==> src/rtl/riscv_pkg.sv <==
// rtl/riscv_pkg.sv - shared types and constants for the load/store unit and its RAM port
package riscv_pkg;

  localparam int RAM_PERIOD = 6;

  typedef enum logic [1:0] {
    MASK_B = 2'd0,
    MASK_H = 2'd1,
    MASK_W = 2'd2
  } mask_sel_t;

  typedef enum logic [1:0] {
    LSU_IDLE = 2'd0,
    LSU_WAIT = 2'd1,
    LSU_BUSY = 2'd2,
    LSU_CAPT = 2'd3
  } lsu_state_t;

endpackage

==> src/rtl/riscv_load_ext.sv <==
// rtl/riscv_load_ext.sv - sign/zero extension of RAM read data by access size
module riscv_load_ext
  import riscv_pkg::*;
#(
  parameter int WORD_LENGTH = 32
) (
  input  mask_sel_t              mask,
  input  logic                   is_unsigned,
  input  logic [WORD_LENGTH-1:0] dout,
  output logic [WORD_LENGTH-1:0] rdata
);

  always_comb begin
    rdata = dout;
    case (mask)
      MASK_B:  rdata = {{(WORD_LENGTH-8){dout[7] & ~is_unsigned}}, dout[7:0]};
      MASK_H:  rdata = {{(WORD_LENGTH-16){dout[15] & ~is_unsigned}}, dout[15:0]};
      default: rdata = dout;
    endcase
  end

endmodule

==> src/rtl/riscv_lsu.sv <==
// rtl/riscv_lsu.sv - load/store initiator aligned to the byte-serial RAM's fixed window
// Optional: RISCV_LSU_MISALIGN_TRAP_EN traps misaligned H/W accesses with resp_err.
module riscv_lsu
  import riscv_pkg::*;
#(
  parameter int WORD_LENGTH = 32,
  parameter int ADDR_LENGTH = 32,
  parameter int RAM_PERIOD  = riscv_pkg::RAM_PERIOD
) (
  input  logic                   clk,
  input  logic                   reset,
  input  logic                   req_valid,
  output logic                   req_ready,
  input  logic                   req_we,
  input  logic [ADDR_LENGTH-1:0] req_addr,
  input  logic [WORD_LENGTH-1:0] req_wdata,
  input  mask_sel_t              req_mask,
  input  logic                   req_unsigned,
  output logic                   resp_valid,
  output logic [WORD_LENGTH-1:0] resp_rdata,
  output logic                   resp_err,
  output logic                   busy,
  output logic [ADDR_LENGTH-1:0] ram_addr,
  output logic                   ram_write_en,
  output logic [WORD_LENGTH-1:0] ram_wdata,
  output mask_sel_t              ram_mask_sel,
  input  logic [WORD_LENGTH-1:0] ram_dout
);

  localparam int PH_W = $clog2(RAM_PERIOD);
  localparam logic [PH_W-1:0] PH_LAST = PH_W'(RAM_PERIOD - 1);

  lsu_state_t             state_q, state_d;
  logic [PH_W-1:0]        ph;
  logic                   hold_we, hold_unsigned;
  logic [ADDR_LENGTH-1:0] hold_addr;
  logic [WORD_LENGTH-1:0] hold_wdata;
  mask_sel_t              hold_mask;
  logic [WORD_LENGTH-1:0] ext_rdata;
  logic                   accept, misalign, ph_last;

  assign req_ready    = (state_q == LSU_IDLE);
  assign busy         = ~req_ready;
  assign accept       = req_valid & req_ready;
  assign ph_last      = (ph == PH_LAST);
  assign ram_addr     = hold_addr;
  assign ram_wdata    = hold_wdata;
  assign ram_mask_sel = hold_mask;
  assign ram_write_en = (state_q == LSU_BUSY) & hold_we;

`ifdef RISCV_LSU_MISALIGN_TRAP_EN
  assign misalign = ((req_mask == MASK_H) && req_addr[0]) ||
                    ((req_mask == MASK_W) && (req_addr[1:0] != 2'b00));
`else
  assign misalign = 1'b0;
`endif

  riscv_load_ext #(.WORD_LENGTH(WORD_LENGTH)) u_load_ext (
    .mask        (hold_mask),
    .is_unsigned (hold_unsigned),
    .dout        (ram_dout),
    .rdata       (ext_rdata)
  );

  // WAIT parks until the RAM's LAST phase so BUSY always covers one full window
  always_comb begin
    state_d = state_q;
    case (state_q)
      LSU_IDLE: if (accept && !misalign) state_d = ph_last ? LSU_BUSY : LSU_WAIT;
      LSU_WAIT: if (ph_last) state_d = LSU_BUSY;
      LSU_BUSY: if (ph_last) state_d = LSU_CAPT;
      default:  state_d = LSU_IDLE;
    endcase
  end

  always_ff @(posedge clk) begin
    if (reset) begin
      state_q       <= LSU_IDLE;
      ph            <= '0;
      resp_valid    <= 1'b0;
      resp_rdata    <= '0;
      resp_err      <= 1'b0;
      hold_we       <= 1'b0;
      hold_unsigned <= 1'b0;
      hold_addr     <= '0;
      hold_wdata    <= '0;
      hold_mask     <= MASK_B;
    end else begin
      state_q    <= state_d;
      ph         <= ph_last ? '0 : ph + PH_W'(1);
      resp_valid <= 1'b0;
      resp_err   <= 1'b0;
      if (accept && !misalign) begin
        hold_we       <= req_we;
        hold_unsigned <= req_unsigned;
        hold_addr     <= req_addr;
        hold_wdata    <= req_wdata;
        hold_mask     <= req_mask;
      end
      if (accept && misalign) begin
        resp_valid <= 1'b1;
        resp_err   <= 1'b1;
        resp_rdata <= '0;
      end
      if (state_q == LSU_CAPT) begin
        resp_valid <= 1'b1;
        resp_rdata <= hold_we ? '0 : ext_rdata;
      end
    end
  end

endmodule

==> config.mk <==
export PLATFORM = asap7
export DESIGN_NAME = riscv_lsu
export DESIGN_NICKNAME = d
export VERILOG_FILES = /design/src/rtl/riscv_pkg.sv /design/src/rtl/riscv_load_ext.sv /design/src/rtl/riscv_lsu.sv
export SDC_FILE = /design/constraint.sdc
export NUM_CORES = 1
export LEC_CHECK = 0
export CORE_ASPECT_RATIO = 1.4
export CORE_MARGIN = 1
export CORE_UTILIZATION = 45
export CORNER = TC
export CTS_CLUSTER_SIZE = 40
export DETAILED_ROUTE_END_ITERATION = 10
export DONT_BUFFER_PORTS = 1
export GPL_TIMING_DRIVEN = 0
export REMOVE_ABC_BUFFERS = 1
export SLEW_MARGIN = 40
export SYNTH_ARGS = -nofsm -noshare
export SYNTH_HDL_FRONTEND = slang
export SYNTH_SLANG_ARGS = --single-unit
==> constraint.sdc <==
# times in ps, capacitances in fF
create_clock -name clk -period 380 [get_ports clk]
set_input_delay 38 -clock clk [delete_from_list [all_inputs] [get_ports clk]]
set_output_delay 38 -clock clk [all_outputs]
set_load 2 [all_outputs]
==> impl_summary.log, run 1 <==
[metrics] fraction of final layout cells sized beyond drive strength 1: 48.4%
[metrics] CP Launch Point: state_q[0]
[metrics] Post-Synthesis Mean Instance Area: 0.132 um2
[metrics] initial core utilization: 45.9%
[metrics] via count of the first global-routing pass: 4,522
[metrics] floorplan die area: 186 um2
[metrics] CP arrival: 386 ps
[metrics] number of top-level design ports: 206
[metrics] critical path data required time: 436 ps
[metrics] Syn-to-layout area delta: 28.8%
[metrics] site row count: 50
[metrics] M4 global-route usage: 6.97%
[metrics] number of I/O port buffers: 0
[metrics] maxcap violations: 0
[metrics] Hold Violations, Final: 0
[metrics] wire length per cell: 2.07 um
[metrics] total of endpoints with negative setup slack in the final report: 0
[metrics] M3 Track Usage GR: 17.6%
[metrics] Unique masters post-synth: 22
[metrics] largest voltage drop on the vdd net: 2420 uV
[metrics] worst reg2reg setup slack: 50 ps
[metrics] Core Box Area: 132 um2
[metrics] H-tree level count: 3
[metrics] count of antenna diodes in the layout: 0
[metrics] Relative slew margins: 44.6%
[metrics] category of the worst setup path launch point: flop
[metrics] end point of the critical path: ram_wdata[5]
[metrics] post-synthesis instance total: 459
[metrics] gr ovfl total: 0
[metrics] synthesized area: 60.6 um2
[metrics] Iteration-0 DRC Markers: 186
[metrics] endpoint kind of the worst setup timing path: flop
[metrics] Setup Crit Path Kind: reg2reg
[metrics] Min Clock Period, post-route: 330 ps
[metrics] Clk pin slew, worst setup/hold paths: 31 ps
[metrics] Slew @ Worst Pin: 177 ps
[metrics] worst r2r dst: ram_wdata[5]
[metrics] total CTS buffers: 9
[metrics] Routed WL: 1.53 mm
[metrics] number of register bits inferred by synthesis: 106
[metrics] worst clock skew: 5.52 ps
[metrics] Clock Latency Late Sink: 66 ps
[metrics] Static Leakage: 68.7 nW
[metrics] DRT antenna net count: 0
[metrics] M2 track demand over resource: 17.5%
[metrics] total routing resource utilization after global routing: 9.13%
[metrics] standard cell area after detailed placement: 62.4 um2
[metrics] final net count: 739
[metrics] Top Usage Layer GRT: M3
[metrics] Via-to-Cell Ratio: 6.63
[metrics] core occupancy in the finished layout: 59.1%
[metrics] unrepaired setup endpoints after global routing: no
[metrics] final weighted congestion in routability-driven placement: 0.551
[metrics] Worst R2R Start: state_q[0]
[metrics] max-slew violations: 0
[metrics] die outline width: 11.8 um
[metrics] highest achievable clock rate: 3.03 GHz
[metrics] ratio of final minimum period to clock period: 86.8%
[metrics] power per cell area: 8540 nW/um2
[metrics] global-route wire length before repair: 2.19 mm
[metrics] detailed-router iteration count before antenna repair: 4
[metrics] clock tree from TritonCTS: done
[metrics] sequential fraction of the synthesis area: 51.0%
[metrics] post-route cell area: 78.0 um2
[metrics] worst-path maximum fanout: 16
[metrics] DR vias: 4,897
[metrics] path class of the lowest-slack min-delay path: in2reg
[metrics] outcome: complete, no violations
[metrics] Post-route DRC: 0
[metrics] y dimension of the die: 15.7 um
[metrics] maximum number of pins on one net before global-route repair: 71
[metrics] # clock sinks: 106
[metrics] clock tree root driver cell: BUFx4
[metrics] DP Wirelength: 975 um
[metrics] hold_sp: reset
[metrics] synth warn: 1
[metrics] count of cells resized by post-cts repair: 0
[metrics] R2R cell count: 7
[metrics] maximum clock insertion buffer count: 2
[metrics] Fin Setup TNS: 0 ps
registers in the layout (all words and copies together), names as in the netlist:
signal	count
hold_we	1
ram_addr	32
resp_rdata	32
ph	3
resp_valid	1
ram_wdata	32
state_q	2
ram_mask_sel	2
hold_unsigned	1
final cells by class:
class	instances	area [um2]
fill	658	54.0
sequential	106	30.9
multi-input combinational	204	21.8
timing repair buffer	204	16.0
inverter	110	4.83
tap	100	2.92
clock buffer	11	1.24
clock inverter	3	0.292
tie	1	0.0437
worst min path at each step:
stage / cells after the start / slack (ps) / endpoint
final: 4 / 4 / resp_valid
after global routing: 4 / 2 / resp_valid
after CTS: 1 / -18 / ram_addr[5]
after detailed placement: 2 / 47 / resp_valid
after global placement: 1 / 48 / resp_rdata[7]
after floorplan: 2 / 46 / resp_valid
Yosys cell counts:
cell,instances,area share (%)
OA211x2,69,13
AND3x1,5,0.72
AO221x1,6,1.4
NAND2x1,3,0.43
NOR2x1,1,0.14
TIELOx1,1,0.072
AO221x2,9,2.4
DFFHQNx1,106,51
NOR2x2,1,0.24
BUFx2,31,3.7
OR3x2,1,0.17
BUFx3,5,0.72
AND4x2,1,0.19
AO22x1,16,3.5
BUFx6f,2,0.48
OA21x2,3,0.51
OR3x1,3,0.43
AND5x1,2,0.39
INVx1,110,7.9
AOI21x1,1,0.19
AO21x1,77,11
AND2x2,6,0.87
metrics by stage:
stage / total power [mW] / hold WS, ps / instances / setup WS (ps)
after global placement: 0.463 / 47.5 / 521 / -185
after floorplan: 0.453 / 46.1 / 421 / -79.4
after global routing: 0.682 / 2.35 / 739 / 36.3
final: 0.666 / 3.97 / 739 / 50.1
after CTS: 0.648 / -17.7 / 656 / 52.4
after detailed placement: 0.471 / 47.2 / 532 / 67.8
power by group:
| group | leakage (nW) | internal (mW) | switching (mW) |
|---|---|---|---|
| Clock | 1.88 | 0.0636 | 0.109 |
| Sequential | 23.7 | 0.351 | 0.00712 |
| Combinational | 43.1 | 0.0743 | 0.0609 |
metal layers:
metal	part of all wire, %	wire, um	vias to the layer above
M2	32	494	2489
M6	0	0	0
M5	5.5	84	0
M3	45	694	410
M1	-	-	1895
M7	0	0	-
M4	17	256	103
timing repair:
action,4_1_cts,5_1_grt
setup buffers,0,0
hold buffers,110,83
endpoints found under the hold margin,101,46
cell usage in the layout (no fill, tap or decap), drive strengths merged:
cell type and count:
OR3 4, DFFHQN 106, AO22 16, TIELO 1, NOR2 2, AO221 15, INV 113, NAND2 3
OA211 69, AOI21 1, BUF 215, AND5 2, AND4 1, OA21 3, AO21 77, AND3 5
AND2 6
critical path, stage by stage (launching register included):
cell and delay, ps:
DFFHQNx1 81, AND2x2 57, NAND2x1 45, BUFx6f 32
BUFx6f 22, BUFx4f 27, OA211x2 31, BUFx2 18
cell families after synthesis:
family | after synthesis | synth area share (%)
other | 1 | 0.0722
buffers and inverters | 148 | 12.9
flip-flops | 106 | 51.0
AND/OR/NAND/NOR | 23 | 3.59
AO/OA/AOI/OAI | 181 | 32.4
No activity file was read; power rests on OpenSTA's default activity.
==> inputs of run 2 (changes only) <==
--- a/config.mk
+++ b/config.mk
@@ -5,6 +5,7 @@
 export SDC_FILE = /design/constraint.sdc
 export NUM_CORES = 1
 export LEC_CHECK = 0
+export ABC_AREA = 1
 export CORE_ASPECT_RATIO = 1.4
 export CORE_MARGIN = 1
 export CORE_UTILIZATION = 45
==> impl_summary.log, run 2 <==
[metrics] outcome: complete, no violations
[metrics] via count of the first global-routing pass: 4,780 (+5.7%)
[metrics] main area contributors after synthesis: DFFHQNx1, OA21x2, INVx1, AOI21x1, OAI21x1
[metrics] number of buffers and inverters on the critical path: 3 (-1)
[metrics] DRT antenna net count: 0 (unchanged)
[metrics] Iteration-0 DRC Markers: 84 (-55%)
[metrics] Setup Crit Path Kind: reg2reg
[metrics] Fin Hold WS: 3.89 ps (-0.0833 ps)
[metrics] largest voltage drop on the vdd net: 2870 uV (+19%)
[metrics] sequential fraction of the synthesis area: 45.3% (-5.8 points)
[metrics] synth warn: 1 (unchanged)
[metrics] Clock Latency Late Sink: 68 ps (+2 ps)
[metrics] pre-CTS worst setup slack: 24.1 ps (-43.8 ps)
[metrics] Slew @ Worst Pin: 181 ps (+3.55 ps)
[metrics] max-slew violations: 0 (unchanged)
[metrics] cell type contributing the most total cell area after synthesis: DFFHQNx1
[metrics] total power of the final layout: 0.926 mW (+39%)
[metrics] Min Clock Period, post-route: 347 ps (+16.7 ps)
[metrics] Post-Layout Cell Count: 805 (+8.9%)
[metrics] Hold Violations, Final: 0 (unchanged)
[metrics] count of antenna diodes in the layout: 0 (unchanged)
[metrics] Worst R2R Start: state_q[0]
[metrics] R2R cell count: 6 (-1)
[metrics] detailed-router iteration count before antenna repair: 3 (-1)
[metrics] Clk pin slew, worst setup/hold paths: 35 ps (+4 ps)
[metrics] Post-route DRC: 0 (unchanged)
[metrics] crit-path cells: AND3x4 -> INVx3 -> BUFx16f -> AOI21x1 -> OA21x2 -> BUFx2
[metrics] global-route wire length before repair: 2.35 mm (+7.0%)
[metrics] worst hold stages: 3 (-1)
[metrics] highest achievable clock rate: 2.89 GHz (-4.8%)
[metrics] total CTS buffers: 9 (unchanged)
[metrics] final weighted congestion in routability-driven placement: 0.560 (+1.7%)
[metrics] endpoint kind of the worst setup timing path: flop
[metrics] Unique masters post-synth: 27 (+23%)
[metrics] synthesized area: 68.2 um2 (+13%)
[metrics] Core Box Area: 148 um2 (+12%)
[metrics] cell with the most instances after synthesis: OA21x2
[metrics] fraction of final layout cells sized beyond drive strength 1: 54.4% (+6.0 points)
[metrics] worst clock skew: 6.42 ps (+0.906 ps)
[metrics] # clock sinks: 106 (unchanged)
[metrics] number of top-level design ports: 206 (unchanged)
[metrics] final net count: 797 (+7.8%)
[metrics] DR vias: 5,127 (+4.7%)
[metrics] maxcap violations: 0 (unchanged)
[metrics] ratio of final minimum period to clock period: 91.2% (+4.4 points)
[metrics] delay contributed by the slowest stage of the critical path: 88 ps (+8 ps)
[metrics] worst r2r dst: hold_unsigned
[metrics] top-area cell type share of the netlist area: 45.3% (-5.8 points)
[metrics] count of cells resized by post-cts repair: 0 (unchanged)
[metrics] worst-path maximum fanout: 68 (+52)
[metrics] unrepaired setup endpoints after global routing: no
[metrics] post-synthesis instance total: 526 (+15%)
[metrics] placed insts: 594 (+12%)
[metrics] H-tree level count: 3 (unchanged)
[metrics] final worst slack: 33.4 ps (-16.7 ps)
[metrics] Syn-to-layout area delta: 24.8%
[metrics] Relative slew margins: 43.5% (-1.1 points)
[metrics] Fin Setup TNS: 0 ps (unchanged)
[metrics] critical path data required time: 434 ps (-2 ps)
[metrics] Post-Synthesis Mean Instance Area: 0.130 um2 (-1.6%)
[metrics] gr ovfl total: 0 (unchanged)
[metrics] largest delay contributor family on the critical path: flip-flops
[metrics] maximum clock insertion buffer count: 2 (unchanged)
[metrics] category of the worst setup path launch point: flop
[metrics] power per cell area: 10,900 nW/um2 (+27%)
[metrics] wire length per cell: 1.94 um (-6.5%)
[metrics] total of endpoints with negative setup slack in the final report: 0 (unchanged)
[metrics] buffer count from post-CTS setup fixing: 0 (unchanged)
[metrics] Static Leakage: 76.4 nW (+11%)
[metrics] worst reg2reg setup slack: 33 ps (-17 ps)
[metrics] prevailing post-synth register cell: DFFHQNx1
[metrics] synth cell count leaders: OA21x2, DFFHQNx1, INVx1
[metrics] DP Wirelength: 1.03 mm (+5.9%)
[metrics] share of flip-flops with an asynchronous set or reset after synthesis: 0% (unchanged)
[metrics] y dimension of the die: 16.6 um (+5.4%)
[metrics] floorplan die area: 206 um2 (+11%)
[metrics] Routed WL: 1.56 mm (+1.9%)
[metrics] number of I/O port buffers: 0 (unchanged)
[metrics] clock tree root driver cell: BUFx4
[metrics] most common library cell in the layout ignoring fill and taps: BUFx2
[metrics] Via-to-Cell Ratio: 6.37 (-3.9%)
[metrics] hold_sp: req_addr[22]
[metrics] initial core utilization: 46.0% (+0.11 points)
[metrics] CP arrival: 401 ps (+15 ps)
[metrics] site row count: 53 (+6.0%)
[metrics] clock tree from TritonCTS: done
[metrics] die outline width: 12.4 um (+5.1%)
[metrics] worst hold path endpoint: ram_addr[22]
[metrics] most used cells in the layout excluding fill and tap cells: BUFx2, OA21x2, DFFHQNx1
[metrics] maximum number of pins on one net before global-route repair: 78 (+9.9%)
[metrics] path class of the lowest-slack min-delay path: in2reg
[metrics] total routing resource utilization after global routing: 8.78% (-0.35 points)
[metrics] slowest cell on the critical path: DFFHQNx1
[metrics] number of register bits inferred by synthesis: 106 (unchanged)
## run 2: changes by cell type after synthesis, moves of 8 or more
cell and change:
AO221x2 -9, AND2x2 +21, OAI21x1 +26, OA211x2 -68, AOI21x1 +28, AO22x1 -16
OA21x2 +132, BUFx2 -11, NAND2x1 +15, AO32x1 +8, AO21x1 -62
## run 2: cell families after synthesis
| family | synth area share, % |
|---|---|
| flops | 45.3 |
| simple gates | 8.22 |
| buf+inv | 13.1 |
| compound gates | 33.3 |
| other cells | 0.0641 |
## run 2: through the flow
step	utilization, %	instance area [um2]
floorplan	-	64.1
global placement	45.3	67.2
detailed placement	45.3	67.2
CTS	53.2	78.9
global route	57.4	85.1
finish	57.4	85.1
## run 2: cell type report
| class | instances | area [um2] |
|---|---|---|
| Timing Repair Buffer | 195 | 15.2 |
| Fill cell | 746 | 63.2 |
| Tie cell | 1 | 0.0437 |
| Clock inverter | 4 | 0.816 |
| Inverter | 108 | 4.83 |
| Sequential cell | 106 | 30.9 |
| Multi-Input combinational cell | 273 | 28.3 |
| Tap cell | 106 | 3.09 |
| Clock buffer | 12 | 1.91 |
## run 2: tightest hold or removal path: stages
cell,delay (ps)
BUFx2,15
OA21x2,22
BUFx2,17
## run 2: what timing repair did
item / CTS / global route
hold buffers: 123 / 68
endpoints found under the hold margin: 105 / 44
setup endpoints to repair: 0 / 0
## run 2: how the worst max path moves through the flow
| stage | start | to | slack (ps) | depth (start not counted) |
|---|---|---|---|---|
| after floorplan | state_q[0] | hold_unsigned | 78 | 4 |
| after global placement | state_q[0] | hold_unsigned | 28 | 4 |
| after detailed placement | state_q[0] | hold_unsigned | 24 | 4 |
| after CTS | state_q[0] | ram_addr[24] | 13 | 4 |
| after global routing | state_q[0] | hold_unsigned | 35 | 6 |
| final | state_q[0] | hold_unsigned | 33 | 6 |
## run 2: per-layer routing
metal	up-vias	GRT usage (%)	wire (um)
M3	367	16.8	730
M2	2632	16.4	520
M7	-	0	0
M1	2010	-	-
M4	118	5.87	204
M6	0	0	0
M5	0	4.23	102
## run 2: where the power goes
group / total, mW / internal [mW] / switching (mW)
clock network: 0.225 / 0.107 / 0.119
logic: 0.292 / 0.143 / 0.150
registers: 0.409 / 0.390 / 0.0182
==> inputs of run 3 (changes only) <==
--- a/config.mk
+++ b/config.mk
@@ -8,12 +8,13 @@
 export ABC_AREA = 1
 export CORE_ASPECT_RATIO = 1.4
 export CORE_MARGIN = 1
-export CORE_UTILIZATION = 45
+export CORE_UTILIZATION = 68
 export CORNER = TC
 export CTS_CLUSTER_SIZE = 40
 export DETAILED_ROUTE_END_ITERATION = 10
 export DONT_BUFFER_PORTS = 1
 export GPL_TIMING_DRIVEN = 0
+export PLACE_DENSITY = 0.87
 export REMOVE_ABC_BUFFERS = 1
 export SLEW_MARGIN = 40
 export SYNTH_ARGS = -nofsm -noshare
==> impl_summary.log, run 3 (same netlist as run 2, synthesis figures left out) <==
[metrics] Static Leakage: 74.7 nW (-2.2%)
[metrics] final net count: 785 (-1.5%)
[metrics] endpoint kind of the worst setup timing path: flop
[metrics] worst-path maximum fanout: 68 (unchanged)
[metrics] global-route wire length before repair: 2.30 mm (-2.0%)
[metrics] max-slew violations: 0 (unchanged)
[metrics] R2R cell count: 6 (unchanged)
[metrics] M4 global-route usage: 7.33% (+1.5 points)
[metrics] total CTS buffers: 9 (unchanged)
[metrics] Hold Violations, Final: 0 (unchanged)
[metrics] site row count: 43 (-19%)
[metrics] gr ovfl total: 0 (unchanged)
[metrics] most used cells in the layout excluding fill and tap cells: BUFx2, OA21x2, DFFHQNx1
[metrics] Min Clock Period, post-route: 356 ps (+9.26 ps)
[metrics] via count of the first global-routing pass: 4,827 (+0.98%)
[metrics] Via-to-Cell Ratio: 6.91 (+8.4%)
[metrics] power per cell area: 10,800 nW/um2 (-0.76%)
[metrics] number of top-level design ports: 206 (unchanged)
[metrics] wire length per cell: 2.17 um (+12%)
[metrics] category of the worst setup path launch point: flop
[metrics] Slew @ Worst Pin: 173 ps (-8.25 ps)
[metrics] Syn-to-layout area delta: 21.3%
[metrics] total routing resource utilization after global routing: 12.2% (+3.5 points)
[metrics] y dimension of the die: 13.9 um (-16%)
[metrics] worst clock skew: 5.74 ps (-0.681 ps)
[metrics] die outline width: 10.5 um (-16%)
[metrics] M3 Track Usage GR: 25.1% (+8.3 points)
[metrics] ratio of final minimum period to clock period: 93.6% (+2.4 points)
[metrics] # clock sinks: 106 (unchanged)
[metrics] M4 wire len: 248 um (+22%)
[metrics] initial core utilization: 69.8% (+24 points)
[metrics] path class of the lowest-slack min-delay path: in2reg
[metrics] DR vias: 5,338 (+4.1%)
[metrics] highest achievable clock rate: 2.81 GHz (-2.6%)
[metrics] worst hold stages: 4 (+1)
[metrics] maxcap violations: 0 (unchanged)
[metrics] fraction of final layout cells sized beyond drive strength 1: 53.6% (-0.80 points)
[metrics] DRT antenna net count: 0 (unchanged)
[metrics] Fin Setup TNS: 0 ps (unchanged)
[metrics] maximum clock insertion buffer count: 2 (unchanged)
[metrics] Relative slew margins: 46.1% (+2.6 points)
[metrics] maximum number of pins on one net before global-route repair: 78 (unchanged)
[metrics] DP Wirelength: 950 um (-8.0%)
[metrics] final weighted congestion in routability-driven placement: 0.559 (-0.34%)
[metrics] Core Box Area: 97.8 um2 (-34%)
[metrics] Routed WL: 1.68 mm (+7.5%)
[metrics] number of I/O port buffers: 0 (unchanged)
[metrics] outcome: complete, no violations
[metrics] Top Usage Layer GRT: M3
[metrics] count of cells resized by post-cts repair: 0 (unchanged)
[metrics] Clk pin slew, worst setup/hold paths: 33 ps (-2 ps)
[metrics] clock tree from TritonCTS: done
[metrics] H-tree level count: 3 (unchanged)
[metrics] clock tree root driver cell: BUFx4
[metrics] count of antenna diodes in the layout: 0 (unchanged)
[metrics] total of endpoints with negative setup slack in the final report: 0 (unchanged)
[metrics] M2 wire length: 471 um (-9.4%)
[metrics] Iteration-0 DRC Markers: 87 (+3.6%)
[metrics] Routed M3 length: 856 um (+17%)
[metrics] Post-route DRC: 0 (unchanged)
[metrics] Sequential Area: 30.9 um2 (unchanged)
[metrics] most common library cell in the layout ignoring fill and taps: BUFx2
[metrics] Setup Crit Path Kind: reg2reg
[metrics] M2 track demand over resource: 22.1% (+5.7 points)
[metrics] number of fillers in the final layout: 319 (-57%)
[metrics] total power of the final layout: 0.893 mW (-3.5%)
[metrics] unrepaired setup endpoints after global routing: no
[metrics] detailed-router iteration count before antenna repair: 4 (+1)
[metrics] largest voltage drop on the vdd net: 5030 uV (+75%)
[metrics] area occupied by multi-input gates: 28.3 um2 (unchanged)
[metrics] CP arrival: 421 ps (+20 ps)
[metrics] Clock Latency Late Sink: 67 ps (about the same)
[metrics] floorplan die area: 145 um2 (-29%)
[metrics] critical path data required time: 446 ps (+11 ps)
[metrics] core occupancy in the finished layout: 84.6% (+27 points)
==> run 3: cell types whose count changed in the layout (fill, tap and decap cells not counted) <==
cell and delta:
BUFx4f -1, BUFx24 -2, BUFx2 -11, CKINVDCx5p33 -2, INVx6 +1, INVx5 +1
BUFx10 +2
==> run 3: final timing paths <==
check / startpoint / endpoint / slack [ps]
setup / recovery: state_q[0] / ram_wdata[6] / 24
hold / removal: ram_dout[13] / resp_rdata[13] / 6
setup reg to reg: state_q[0] / ram_wdata[6] / 24
hold reg to reg: resp_rdata[23] / resp_rdata[23] / 66
==> run 3: report_power, final <==
group          switching (mW)  internal (mW)
logic                   0.155          0.141
clock network           0.113         0.0740
registers              0.0205          0.390
==> run 3: per-layer routing <==
layer / vias to the layer above / part of all wire (%)
M6: 0 / 0
M4: 127 / 15
M2: 2724 / 28
M7: - / 0
M1: 1986 / -
M5: 2 / 6.0
M3: 499 / 51
==> run 3: worst max-delay path: stages (launching register included) <==
cell      delay, ps
DFFHQNx1         88
AND3x4           79
INVx3            28
BUFx16f          31
BUFx16f          37
OA21x2           30
BUFx2            19
==> run 3: layout make-up <==
class / instances / area share (%)
clock buffers: 12 / 1.69
clock inverters: 4 / 0.476
inverters: 108 / 5.83
multi-input cells: 273 / 34.2
flip-flops and latches: 106 / 37.4
well taps: 86 / 3.03
tie cells: 1 / 0.0529
repair buffers: 183 / 17.3
==> run 3: through the flow <==
step | setup slack, ps | cell area (um2) | hold WS (ps) | std cells
floorplan | 78.0 | 64.1 | 32.7 | 488
global placement | 40.6 | 66.6 | 34.8 | 574
detailed placement | 33.9 | 66.6 | 35.1 | 574
CTS | 25.9 | 77.1 | -25.8 | 709
global route | 19.7 | 82.8 | 2.46 | 773
finish | 24.1 | 82.8 | 6.26 | 773
==> run 3: repair_timing <==
item / CTS / global route
hold buffers: 119 / 60
endpoints found under the hold margin: 105 / 34
endpoints found under the setup margin: 0 / 0
setup buffers: 0 / 0
